## config.mk

```make
export PLATFORM = asap7
export DESIGN_NAME = mult_share_arbiter
export DESIGN_NICKNAME = d
export VERILOG_FILES = /design/src/rtl/mult_share_arbiter.sv
export SDC_FILE = /design/constraint.sdc
export NUM_CORES = 1
export LEC_CHECK = 0
export ABC_AREA = 1
export CAP_MARGIN = 10
export CELL_PAD_IN_SITES_DETAIL_PLACEMENT = 2
export CELL_PAD_IN_SITES_GLOBAL_PLACEMENT = 2
export CORE_UTILIZATION = 43
export CORNER = WC
export CTS_BUF_LIST = BUFx16f_ASAP7_75t_R
export DETAILED_ROUTE_END_ITERATION = 7
export DONT_BUFFER_PORTS = 1
export GPL_TIMING_DRIVEN = 0
export HOLD_SLACK_MARGIN = 2.0
export PLACE_DENSITY_LB_ADDON = 0.08
export SLEW_MARGIN = 20
export SYNTH_ARGS = -nofsm -noshare
export SYNTH_HDL_FRONTEND = slang
export SYNTH_SLANG_ARGS = --single-unit
```

## constraint.sdc

```tcl
# times in ps, capacitances in fF
create_clock -name clk -period 1319 [get_ports clk]
set_clock_uncertainty 15 [all_clocks]
set_input_delay 65.95 -clock clk [delete_from_list [all_inputs] [get_ports clk]]
set_output_delay 65.95 -clock clk [all_outputs]
set_load 2 [all_outputs]
```

## src/rtl/mult_share_arbiter.sv

```systemverilog
// Shared radix-2 Booth multiplier serving N requesters through a round-robin arbiter.
// One operation at a time: grant, Y add/shift iterations, then hold the result until it is accepted.
module mult_share_arbiter #(
  parameter int X = 8,
  parameter int Y = 8,
  parameter int N = 4,
  localparam int IW = (N > 1) ? $clog2(N) : 1
) (
  input  logic                  clk,
  input  logic                  rst,
  input  logic [N-1:0]          req_valid,
  output logic [N-1:0]          req_ready,
  input  logic [N*X-1:0]        req_a,
  input  logic [N*Y-1:0]        req_b,
  output logic                  out_valid,
  input  logic                  out_ready,
  output logic [X+Y-1:0]        out_prod,
  output logic [IW-1:0]         out_id,
  output logic                  busy
);

  localparam int PW = X + Y + 2;
  localparam int CW = $clog2(Y + 1);

  typedef enum logic [1:0] {IDLE, ITER, DONE} state_t;

  state_t                 state;
  logic [IW-1:0]          ptr;
  logic [CW-1:0]          cnt;
  logic [IW-1:0]          id_reg;
  logic signed [X-1:0]    a_reg;
  logic signed [PW-1:0]   prod;

  logic [N-1:0]           grant;
  logic                   found;
  logic [IW-1:0]          grant_id;

  // Layout of p: {acc[X:0], multiplier[Y-1:0], guard}; one Booth add/sub followed by an arithmetic shift.
  function automatic logic signed [PW-1:0] booth_step(input logic signed [PW-1:0] p,
                                                      input logic signed [X-1:0]  a);
    logic signed [X:0]    acc;
    logic signed [X:0]    ax;
    logic signed [PW-1:0] q;
    ax  = {a[X-1], a};
    acc = p[PW-1:Y+1];
    case (p[1:0])
      2'b01:   acc = acc + ax;
      2'b10:   acc = acc - ax;
      default: acc = acc;
    endcase
    q = {acc, p[Y:0]};
    return q >>> 1;
  endfunction

  // Round-robin pick: first valid requester at or above ptr, wrapping modulo N.
  always_comb begin
    int idx;
    idx      = 0;
    grant    = '0;
    found    = 1'b0;
    grant_id = '0;
    if (state == IDLE && !rst) begin
      for (int k = 0; k < N; k++) begin
        idx = (int'(ptr) + k) % N;
        if (!found && req_valid[idx]) begin
          found       = 1'b1;
          grant[idx]  = 1'b1;
          grant_id    = IW'(idx);
        end
      end
    end
  end

  always_ff @(posedge clk or posedge rst) begin
    if (rst) begin
      state  <= IDLE;
      ptr    <= '0;
      cnt    <= '0;
      id_reg <= '0;
      a_reg  <= '0;
      prod   <= '0;
    end else begin
      case (state)
        IDLE: begin
          if (found) begin
            a_reg  <= req_a[grant_id*X +: X];
            prod   <= {{(X+1){1'b0}}, req_b[grant_id*Y +: Y], 1'b0};
            id_reg <= grant_id;
            ptr    <= IW'((int'(grant_id) + 1) % N);
            cnt    <= '0;
            state  <= ITER;
          end
        end
        ITER: begin
          prod <= booth_step(prod, a_reg);
          cnt  <= cnt + CW'(1);
          if (cnt == CW'(Y - 1)) state <= DONE;
        end
        DONE: begin
          if (out_ready) state <= IDLE;
        end
        default: state <= IDLE;
      endcase
    end
  end

  // The guard bit is dropped; the low X+Y bits above it hold the exact product.
  assign req_ready = grant;
  assign busy      = (state != IDLE);
  assign out_valid = (state == DONE);
  assign out_prod  = out_valid ? prod[X+Y:1] : '0;
  assign out_id    = out_valid ? id_reg : '0;

endmodule
```

Word level (Yosys, flattened, before mapping) --
Cells that the tools add are included. W data, S select, Z words.
Word-level totals: register bits 36, input port bits 71
Cells by class: add/sub/neg operators 7, equal/unequal tests 8, shift-type cells 2, reductions and logical operators 21, bitwise logic cells 6, magnitude comparators 8, multiplexer cells 51
Operators by type and width (number):
- $shiftx A32 B6 Y8 | 2
- $mux W4 | 9
- $pmux W18 S2 | 1
- $mux W1 | 19
- $mux W18 | 1
- $mux W2 | 9
- $pmux W9 S2 | 1
- $mux W16 | 1
- $lt A3 B4 Y1 const B | 3
- $or A4 B4 Y4 | 3
- $add A9 B8 Y9 | 1
- $ge A3 B1 Y1 const B | 3
- $sub A9 B8 Y9 | 1
- $bmux W1 S2 | 4
- $demux W1 S2 | 4
- $logic_and A1 B1 Y1 | 8
- $pmux W4 S2 | 1
- $pmux W2 S3 | 1
- $reduce_or A2 Y1 | 3
- $add A2 B1 Y2 const B | 2
- $add A2 B2 Y2 const B | 2
- $add A4 B1 Y4 const B | 1
- $eq A2 B1 Y1 const B | 2
- $eq A2 B2 Y1 const B | 2
- 11 further kinds | 19

Logic depth before layout (Yosys ltp) --
Gate-level depths: netlist of run 1.
depth in word-level cells 20, depth in mapped cells 14, gate-level depth less buffers 13

Worst setup path after synthesis of run 1 --
Ideal clock, no wire load.
path type reg2reg, start point reg ptr[0], end point reg a_reg[0], arrival time 565.5 ps, period minus slack after synthesis 616.8 ps, stages on the path, launching flop included 12, path slack 702.2 ps, library setup time 36.3 ps, required time 1267.7 ps, cell sequence DFFASRHQNx1 -> BUFx12f -> AND2x2 -> OAI21x1 -> NAND2x2 -> NOR2x1 -> AOI21x1 -> AOI21x1 -> AND2x2 -> BUFx3 -> AOI22x1 -> NAND2x2
On the way: longest elaborated chain between the ends 17, elaborated cells on any way between the ends 35, classes of those cells add/sub: 3; shift: 1; mux: 24; reduce/logical: 7
Ends and longest elaborated chain:
- from (decl) | line 28 | logic [IW-1:0] ptr;
- from (signal assigned) | line 89 | ptr <= IW'((int'(grant_id) + 1) % N);
- parallel branches: the longest is 17 deep, another holds $add A2 B1 Y2
- to (signal assigned) | line 86 | a_reg <= req_a[grant_id*X +: X];
- to (decl) | line 31 | logic signed [X-1:0] a_reg;
Several ways; the timed one is not identified. The select of a mux whose other input is x is not followed. A chain may end at the register's enable or synchronous reset.

Worst setup path in the final report of run 1 --
start point reg ptr[0], end point out req_ready[2]
On the way: longest elaborated chain between the ends 16, elaborated cells on any way between the ends 63, classes of those cells add/sub: 3; order compare: 8; mux: 33; bitwise: 6; reduce/logical: 13
Ends and longest elaborated chain:
- $add A2 B1 Y2 or $bmux W1 S2 (tied branches) | line 64, 65
- $reduce_or A2 Y1 (no source line) or $mux W1 (tied branches)
- $and A1 B1 Y1 (no source line) or $mux W1 (tied branches)
- $lt A3 B4 Y1 (implied by the code) (tied with other cells) | line 67 | grant[idx] = 1'b1;
- $logic_and A1 B1 Y1 (implied by the code) or $logic_not A1 Y1 (tied branches) | line 67, 65
- $mux W1 (implied by the code) or $logic_and A1 B1 Y1 (tied branches) | line 67, 65
- $demux W1 S2 or $mux W1 (tied branches) | line 67, 65
- $or A4 B4 Y4 (no source line) or $mux W1 (tied branches)
- $mux W4 or $logic_not A1 Y1 (tied branches) | line 65 | if (!found && req_valid[idx]) begin
- $mux W4 or $logic_and A1 B1 Y1 (tied branches) | line 62, 65
- $or A4 B4 Y4 (no source line) or $mux W1 (tied branches)
- $mux W4 or $mux W1 (tied branches) | line 65, 62
- $mux W4 or $logic_not A1 Y1 (tied branches) | line 62, 65
- $or A4 B4 Y4 (no source line) or $logic_and A1 B1 Y1 (tied branches)
- $mux W4 * | line 65
- $mux W4 * | line 62 | if (state == IDLE && !rst) begin
- to (decl) | line 12 | output logic [N-1:0] req_ready,
Every way passes the cells marked *; elsewhere a longest branch is shown, timed or not. The select of a mux whose other input is x is not followed.

==> run summary, run 1 <==
Area Overhead vs Synth -> 11.7%
CP Class -> flop to output pin
Leading area contributor after synthesis -> DFFASRHQNx1
IO buf count -> 0
Row cnt -> 41
Async set or reset register ratio after synthesis -> 100%
Root Driver -> BUFx16f
IO Pins -> 95
Top post-synthesis cells by area -> DFFASRHQNx1 24%, OAI21x1 12%, AOI21x1 8.9%
R2r worst-path depth -> 13
Final HPWL from detailed placement -> 1.17 mm
H-tree level count -> 2
Reg2reg setup slack -> 631 ps
Overall routed net length -> 1.40 mm
DR WL/cell -> 2.33 µm
Setup TNS -> 0 ps
Power share of the clock group -> 9.3%
Max Cap Viol -> 0
FF+latch count, synth -> 35
Pwr Density -> 5420 nW/µm²
Die area -> 178 µm²
RSZ-0062 raised after global routing -> no
Setup violations, final -> 0
Leakage power -> 573 nW
Core Util, Final -> 49.4%
Gpl congestion -> 0.550
Bufs on Longest Clock Path -> 2
Xor/xnor share of the synthesized area -> 2.61%
Area fraction in compound gates after synthesis -> 30.1%
Tot GR Track Use -> 9.85%
Top cell type's share of synthesized area -> 24.0%
Largest net degree at the start of global routing -> 16
Via/cell ratio -> 6.90
Most frequent cells after synthesis -> 73 x INVx1, 59 x OAI21x1, 56 x NAND2x1
Slew margin rel. -> 38.6%
Minimum clock period -> 705 ps
Unique masters post-synth -> 34
RR Endpoint -> a_reg[2]$_DFFE_PP0P_
Power Internal -> 161 µW
CP Launch Point -> ptr[0]$_DFFE_PP0P_
Max VDD drop -> 2.43 mV
Comb pwr share -> 72.9%
Post-CTS setup buffer count -> 0
Worst Setup End Kind -> output pin
Final WS setup -> 614 ps
Max reg flops -> 17
Peak Freq -> 1420 MHz
Setup crit end -> req_ready[2]
Die height -> 13.3 µm
Final Hold Vio Count -> 0
M4 WL -> 92 µm
Count leader, synth -> INVx1
Adder-Cell Fraction of Synth Area -> 0.977%
Startpoint types -> flop
Clock latency on the worst-skew pair -> 56 ps
Via count -> 4145
Status -> finished clean
Final #Nets -> 593
Reg clk slew, reported paths -> 14 ps
Antenna diodes -> 0
DRT iter0 DRCs -> 46
Place WS -> 645 ps
Post-route ant nets -> 0
Wl on M2 -> 506 µm
Critical Path RT -> 1238 ps
Sw frac -> 51.7%
First-pass GRT wire length -> 2.20 mm
Vias in the first global route -> 4306
Overflow left after global routing -> 0
CTS Buf Count -> 5
Initial Utilization -> 44.2%
Reg2reg start -> ptr[0]$_DFFE_PP0P_
M3 WL post-DR -> 735 µm
Synthesized area -> 55.2 µm²
Syn. warnings -> 1
Tcrit/Tclk final -> 53.4%
Count of final max-slew check failures -> 0
Sequential area share after synthesis -> 24.0%
Clk sinks -> 35
Worst-margin pin slew -> 196 ps
Reg power frac -> 17.8%
Die Wd -> 13.3 µm
Hold WC Path Type -> input port to flop
Largest family of logic cells by synthesized area -> simple AND/OR/NAND/NOR gates
Prevailing post-synth register cell -> DFFASRHQNx1
Post-synthesis simple-gate area fraction -> 31.7%
Power Total -> 334 µW
CTS resizes -> 0
Max Fanout on Critical Path -> 10
First-pass detailed-route iteration total -> 2
DRC -> 0
WP data arrival -> 624 ps
CTS tree -> built
Mapped Cells -> 470
Core area -> 125 µm²
Psw -> 173 µW
Share of cells above drive strength 1 -> 18.1%
Syn_area_per_cell -> 0.117 µm²
[critical path, cell delays in order, from the launching register on]
cell         delay (ps)
DFFASRHQNx1         133
INVx2                51
AND2x2               45
OAI21x1              24
NAND2x2              40
NOR3x2               30
AOI21x1              52
NOR2x2               61
INVx6                38
NAND2x2              38
INVx5                44
[power by group through the flow]
stage / combinational [mW] / sequential (mW) / clock (mW)
6_report: 0.244 / 0.0594 / 0.0311
5_1_grt: 0.259 / 0.0607 / 0.0323
4_1_cts: 0.246 / 0.0597 / 0.0314
3_5_place_dp: 0.245 / 0.0600 / 0
3_3_place_gp: 0.240 / 0.0598 / 0
2_1_floorplan: 0.218 / 0.0577 / 0
[metal layers]
layer  part of all wire [%]  track usage, %  vias up
M1                        -               -     1578
M2                       36            20.5     2317
M3                       53            21.6      193
M4                      6.6            2.48       57
M5                      4.5            3.25        0
M6                        0               0        0
M7                        0               0        -
[kinds of logic (layout without fill, tap and decap cells)]
family / after synthesis / count (layout)
adder cells (fa/ha/maj): 3 / 3
XOR/XNOR: 9 / 9
flip-flops: 35 / 35
other: 1 / 35
AO/OA/AOI/OAI: 145 / 145
buffers and inverters: 100 / 115
AND/OR/NAND/NOR: 177 / 177
[stage by stage]
step	hold WS (ps)	area [µm²]	std cells
after detailed placement	43.9	59.5	588
after floorplan	58.4	56.7	504
final	3.08	61.7	601
after CTS	2.17	61.7	601
after global routing	2.88	61.7	601
after global placement	59.4	59.1	586
[cell type report]
class | count | area, µm²
clock buffer | 5 | 1.60
buffer | 23 | 2.23
sequential | 35 | 13.3
tie | 35 | 1.53
timing repair buffer | 9 | 0.860
clock inverter | 1 | 0.0875
multi-input combinational | 334 | 36.1
tap | 82 | 2.39
fill | 904 | 63.3
inverter | 77 | 3.57
[worst min path at each step]
| stage | from | endpoint | slack [ps] | cells after the start |
|---|---|---|---|---|
| after floorplan | req_a[31] | a_reg[7]$_DFFE_PP0P_ | 58 | 2 |
| after global placement | req_a[26] | a_reg[2]$_DFFE_PP0P_ | 59 | 2 |
| after detailed placement | rst | prod[6]$_DFFE_PP0P_ | 44 | 1 |
| after CTS | req_a[24] | a_reg[0]$_DFFE_PP0P_ | 2 | 2 |
| after global routing | req_a[22] | a_reg[6]$_DFFE_PP0P_ | 3 | 2 |
| final | req_a[24] | a_reg[0]$_DFFE_PP0P_ | 3 | 2 |
[repair_timing]
item                                   CTS  global route
hold buffers                             7             0
endpoints found under the hold margin   12             0
setup endpoints to repair                0             0
[placed cells by master (no fill, tap or decap), types with 6 or more instances in the layout]
master and count:
AND2x2 14, AND3x1 18, AO21x1 19, AOI21x1 42
AOI22x1 9, BUFx2 24, DFFASRHQNx1 35, INVx1 72
NAND2x1 56, NAND2x2 16, NAND3x1 9, NOR2x1 47
OA21x2 7, OAI21x1 59, OR3x1 10, TIEHIx1 35
XOR2x2 6
Power figures use the tool's default switching activity.
==> run 2, diff against run 1 <==
ABC_AREA = 0   (was 1)
CORE_UTILIZATION = 36   (was 43)
clock period = 600 ps   (was 1319 ps; I/O delays follow)
==> run 2 against run 1 <==
Synthesized area decreased by 20%. Sequential power increased by 120%. Register-to-register slack got worse by 610 ps. Clock-buffer cell count is the same. Setup slack got worse by 600 ps. Clock power increased by 130%. Worst hold slack about the same. Critical path depth increased by 1. Via count down 16%. Sequential cell count is the same. First-iteration DRC count increased by 70%. Die area decreased by 3.8%. Critical endpoint is now prod[16]$_DFFE_PP0P_.
==> run summary, run 2 <==
Place WS -> -35.0 ps
Multi-input combinational cell area -> 27.8 µm²
Status -> finished clean
CTS Buf Count -> 5
DRT iter0 DRCs -> 78
Fillers -> 778
Worst-margin pin slew -> 153 ps
Power Internal -> 372 µW
RSZ-0062 raised after global routing -> no
Tot GR Track Use -> 8.47%
Syn. warnings -> 1
IO Pins -> 95
Commonest non-fill, non-tap cells in the layout -> 44 x AO21x1, 37 x AND2x2, 35 x DFFASRHQNx1, 35 x TIEHIx1, 34 x BUFx2
Bufs on Longest Clock Path -> 2
Top post-synthesis cells by area -> DFFASRHQNx1 30%, AO21x1 8.7%, AND2x2 7.3%
Critical Path RT -> 633 ps
Sequential area share after synthesis -> 30.1%
Worst hold margin -> 3.13 ps
Startpoint types -> flop
Setup TNS -> 0 ps
First-pass detailed-route iteration total -> 3
Die height -> 13.1 µm
Psw -> 257 µW
Max VDD drop -> 4.66 mV
Max Fanout on Critical Path -> 10
Share of cells above drive strength 1 -> 34.7%
DP Area -> 48.3 µm²
Initial Utilization -> 37.1%
Final #Nets -> 476
Vias in the first global route -> 3458
Syn_area_per_cell -> 0.129 µm²
DR WL/cell -> 2.38 µm
First-pass GRT wire length -> 1.80 mm
Count of final max-slew check failures -> 0
Power share of the clock group -> 11.4%
Die Wd -> 13.1 µm
Final Hold Vio Count -> 0
Area Overhead vs Synth -> 16.8%
CP Class -> flop to flop
Slew margin rel. -> 52.1%
Hold WC Path Type -> input port to flop
Finished layout cell area -> 51.6 µm²
Antenna diodes -> 0
Unique masters post-synth -> 35
Prevailing post-synth register cell -> DFFASRHQNx1
Leading area contributor after synthesis -> DFFASRHQNx1
Pwr Density -> 12200 nW/µm²
IO buf count -> 0
Comb pwr share -> 68.2%
Row cnt -> 40
Final WS setup -> 16.9 ps
Async set or reset register ratio after synthesis -> 100%
Sw frac -> 40.8%
Largest net degree at the start of global routing -> 17
Reg power frac -> 20.4%
Post-route ant nets -> 0
Tcrit/Tclk final -> 97.2%
Die area -> 171 µm²
Count leader, synth -> AO21x1
Final HPWL from detailed placement -> 911 µm
FF+latch count, synth -> 35
Via/cell ratio -> 7.15
Commonest non-fill, non-tap cell in the layout -> AO21x1
Seq. cell area -> 13.3 µm²
Most frequent cells after synthesis -> 44 x AO21x1, 37 x AND2x2, 35 x DFFASRHQNx1
Minimum clock period -> 583 ps
WP data arrival -> 616 ps
Max reg flops -> 17
Top cell type's share of synthesized area -> 30.1%
H-tree level count -> 2
Root Driver -> BUFx16f
Gpl congestion -> 0.539
Core area -> 119 µm²
Max Cap Viol -> 0
Via count -> 3463
Overall routed net length -> 1.15 mm
Clk sinks -> 35
Setup violations, final -> 0
Mapped Cells -> 342
Leakage power -> 516 nW
DRC -> 0
Peak Freq -> 1710 MHz
Synthesized area -> 44.1 µm²
Reg clk slew, reported paths -> 16 ps
CTS tree -> built
Worst Setup End Kind -> flop
Clock latency on the worst-skew pair -> 56 ps
Overflow left after global routing -> 0
run 2: cell types whose count changed after synthesis, sizes merged, moves of 9 or more:
cell / change
AND2: +23
AO21: +25
AO221: +19
AOI21: -30
AOI22: -9
INV: -52
NAND2: -58
NAND3: -9
NOR2: -26
OAI21: -49
run 2: path summary, 6_finish.rpt:
path / startpoint / to / slack, ps / cells past startpoint
setup / recovery: prod[0]$_DFFE_PP0P_ / prod[16]$_DFFE_PP0P_ / 17 / 11
hold / removal: req_b[6] / prod[7]$_DFFE_PP0P_ / 3 / 3
setup reg to reg: prod[0]$_DFFE_PP0P_ / prod[16]$_DFFE_PP0P_ / 17 / 11
hold reg to reg: id_reg[0]$_DFFE_PP0P_ / id_reg[0]$_DFFE_PP0P_ / 72 / 1
max in group asynchronous: rst / prod[6]$_DFFE_PP0P_ / 531 / 3
min in group asynchronous: rst / prod[1]$_DFFE_PP0P_ / 7 / 3
run 2: what timing repair did:
action / in CTS / in global routing
pin swaps: 2 / 5
resized for setup: 1 / 2
hold endpoints to repair: 27 / 0
endpoints found under the setup margin: 4 / 3
setup buffers: 3 / 2
hold buffers: 13 / 0
run 2: per-stage QoR:
| step | util, % | total power, mW | cells |
|---|---|---|---|
| 4_1_cts | 43.2 | 0.626 | 482 |
| 6_report | 43.3 | 0.629 | 484 |
| 3_5_place_dp | 40.6 | 0.547 | 458 |
| 3_3_place_gp | 40.3 | 0.541 | 456 |
| 5_1_grt | 43.3 | 0.660 | 484 |
| 2_1_floorplan | - | 0.501 | 376 |
run 2: cells by family (layout without fill, tap and decap cells):
family / after synthesis / in the layout / synth area share [%]
AOI/OAI and AO/OA: 133 / 133 / 34.5
and+or+nand+nor: 102 / 102 / 20.6
buffers and inverters: 49 / 77 / 6.77
DFF: 35 / 35 / 30.1
xor gates and xnor gates: 16 / 16 / 5.88
adders and majority gates: 6 / 6 / 2.11
other: 1 / 35 / 0.0991
run 2: critical path: stages (launching register included):
cell and delay, ps:
DFFASRHQNx1 91, BUFx6f 40, AO21x1 35, XOR2x2 45, FAx1 42, INVx1 28
MAJx2 52, AO221x1 52, OR3x1 47, AO221x1 46, AO32x1 50, BUFx3 29
run 2: final cells by class:
class | count | share of cell area (%)
tie cells | 35 | 2.97
inverters | 25 | 2.23
multi-input cells | 257 | 54.0
well taps | 80 | 4.52
plain buffers | 24 | 3.68
clock buffers | 5 | 3.11
repair buffers | 20 | 3.28
clock inverters | 3 | 0.452
flip-flops and latches | 35 | 25.7
run 2: power by group through the flow:
stage / Clock (mW) / Combinational [mW] / Sequential [mW]
floorplan: 0 / 0.375 / 0.125
global placement: 0 / 0.411 / 0.130
detailed placement: 0 / 0.416 / 0.131
CTS: 0.0721 / 0.425 / 0.129
global route: 0.0747 / 0.453 / 0.132
finish: 0.0716 / 0.429 / 0.129
run 2: layer usage:
layer / share of wire, % / global-route usage (%) / wire length (µm) / up-vias
M1: - / - / - / 1304
M2: 41 / 18.9 / 466 / 1924
M3: 47 / 17.1 / 538 / 187
M4: 8.1 / 3.36 / 93 / 48
M5: 4.5 / 1.94 / 52 / 0
M6: 0 / 0 / 0 / 0
M7: 0 / 0 / 0 / -
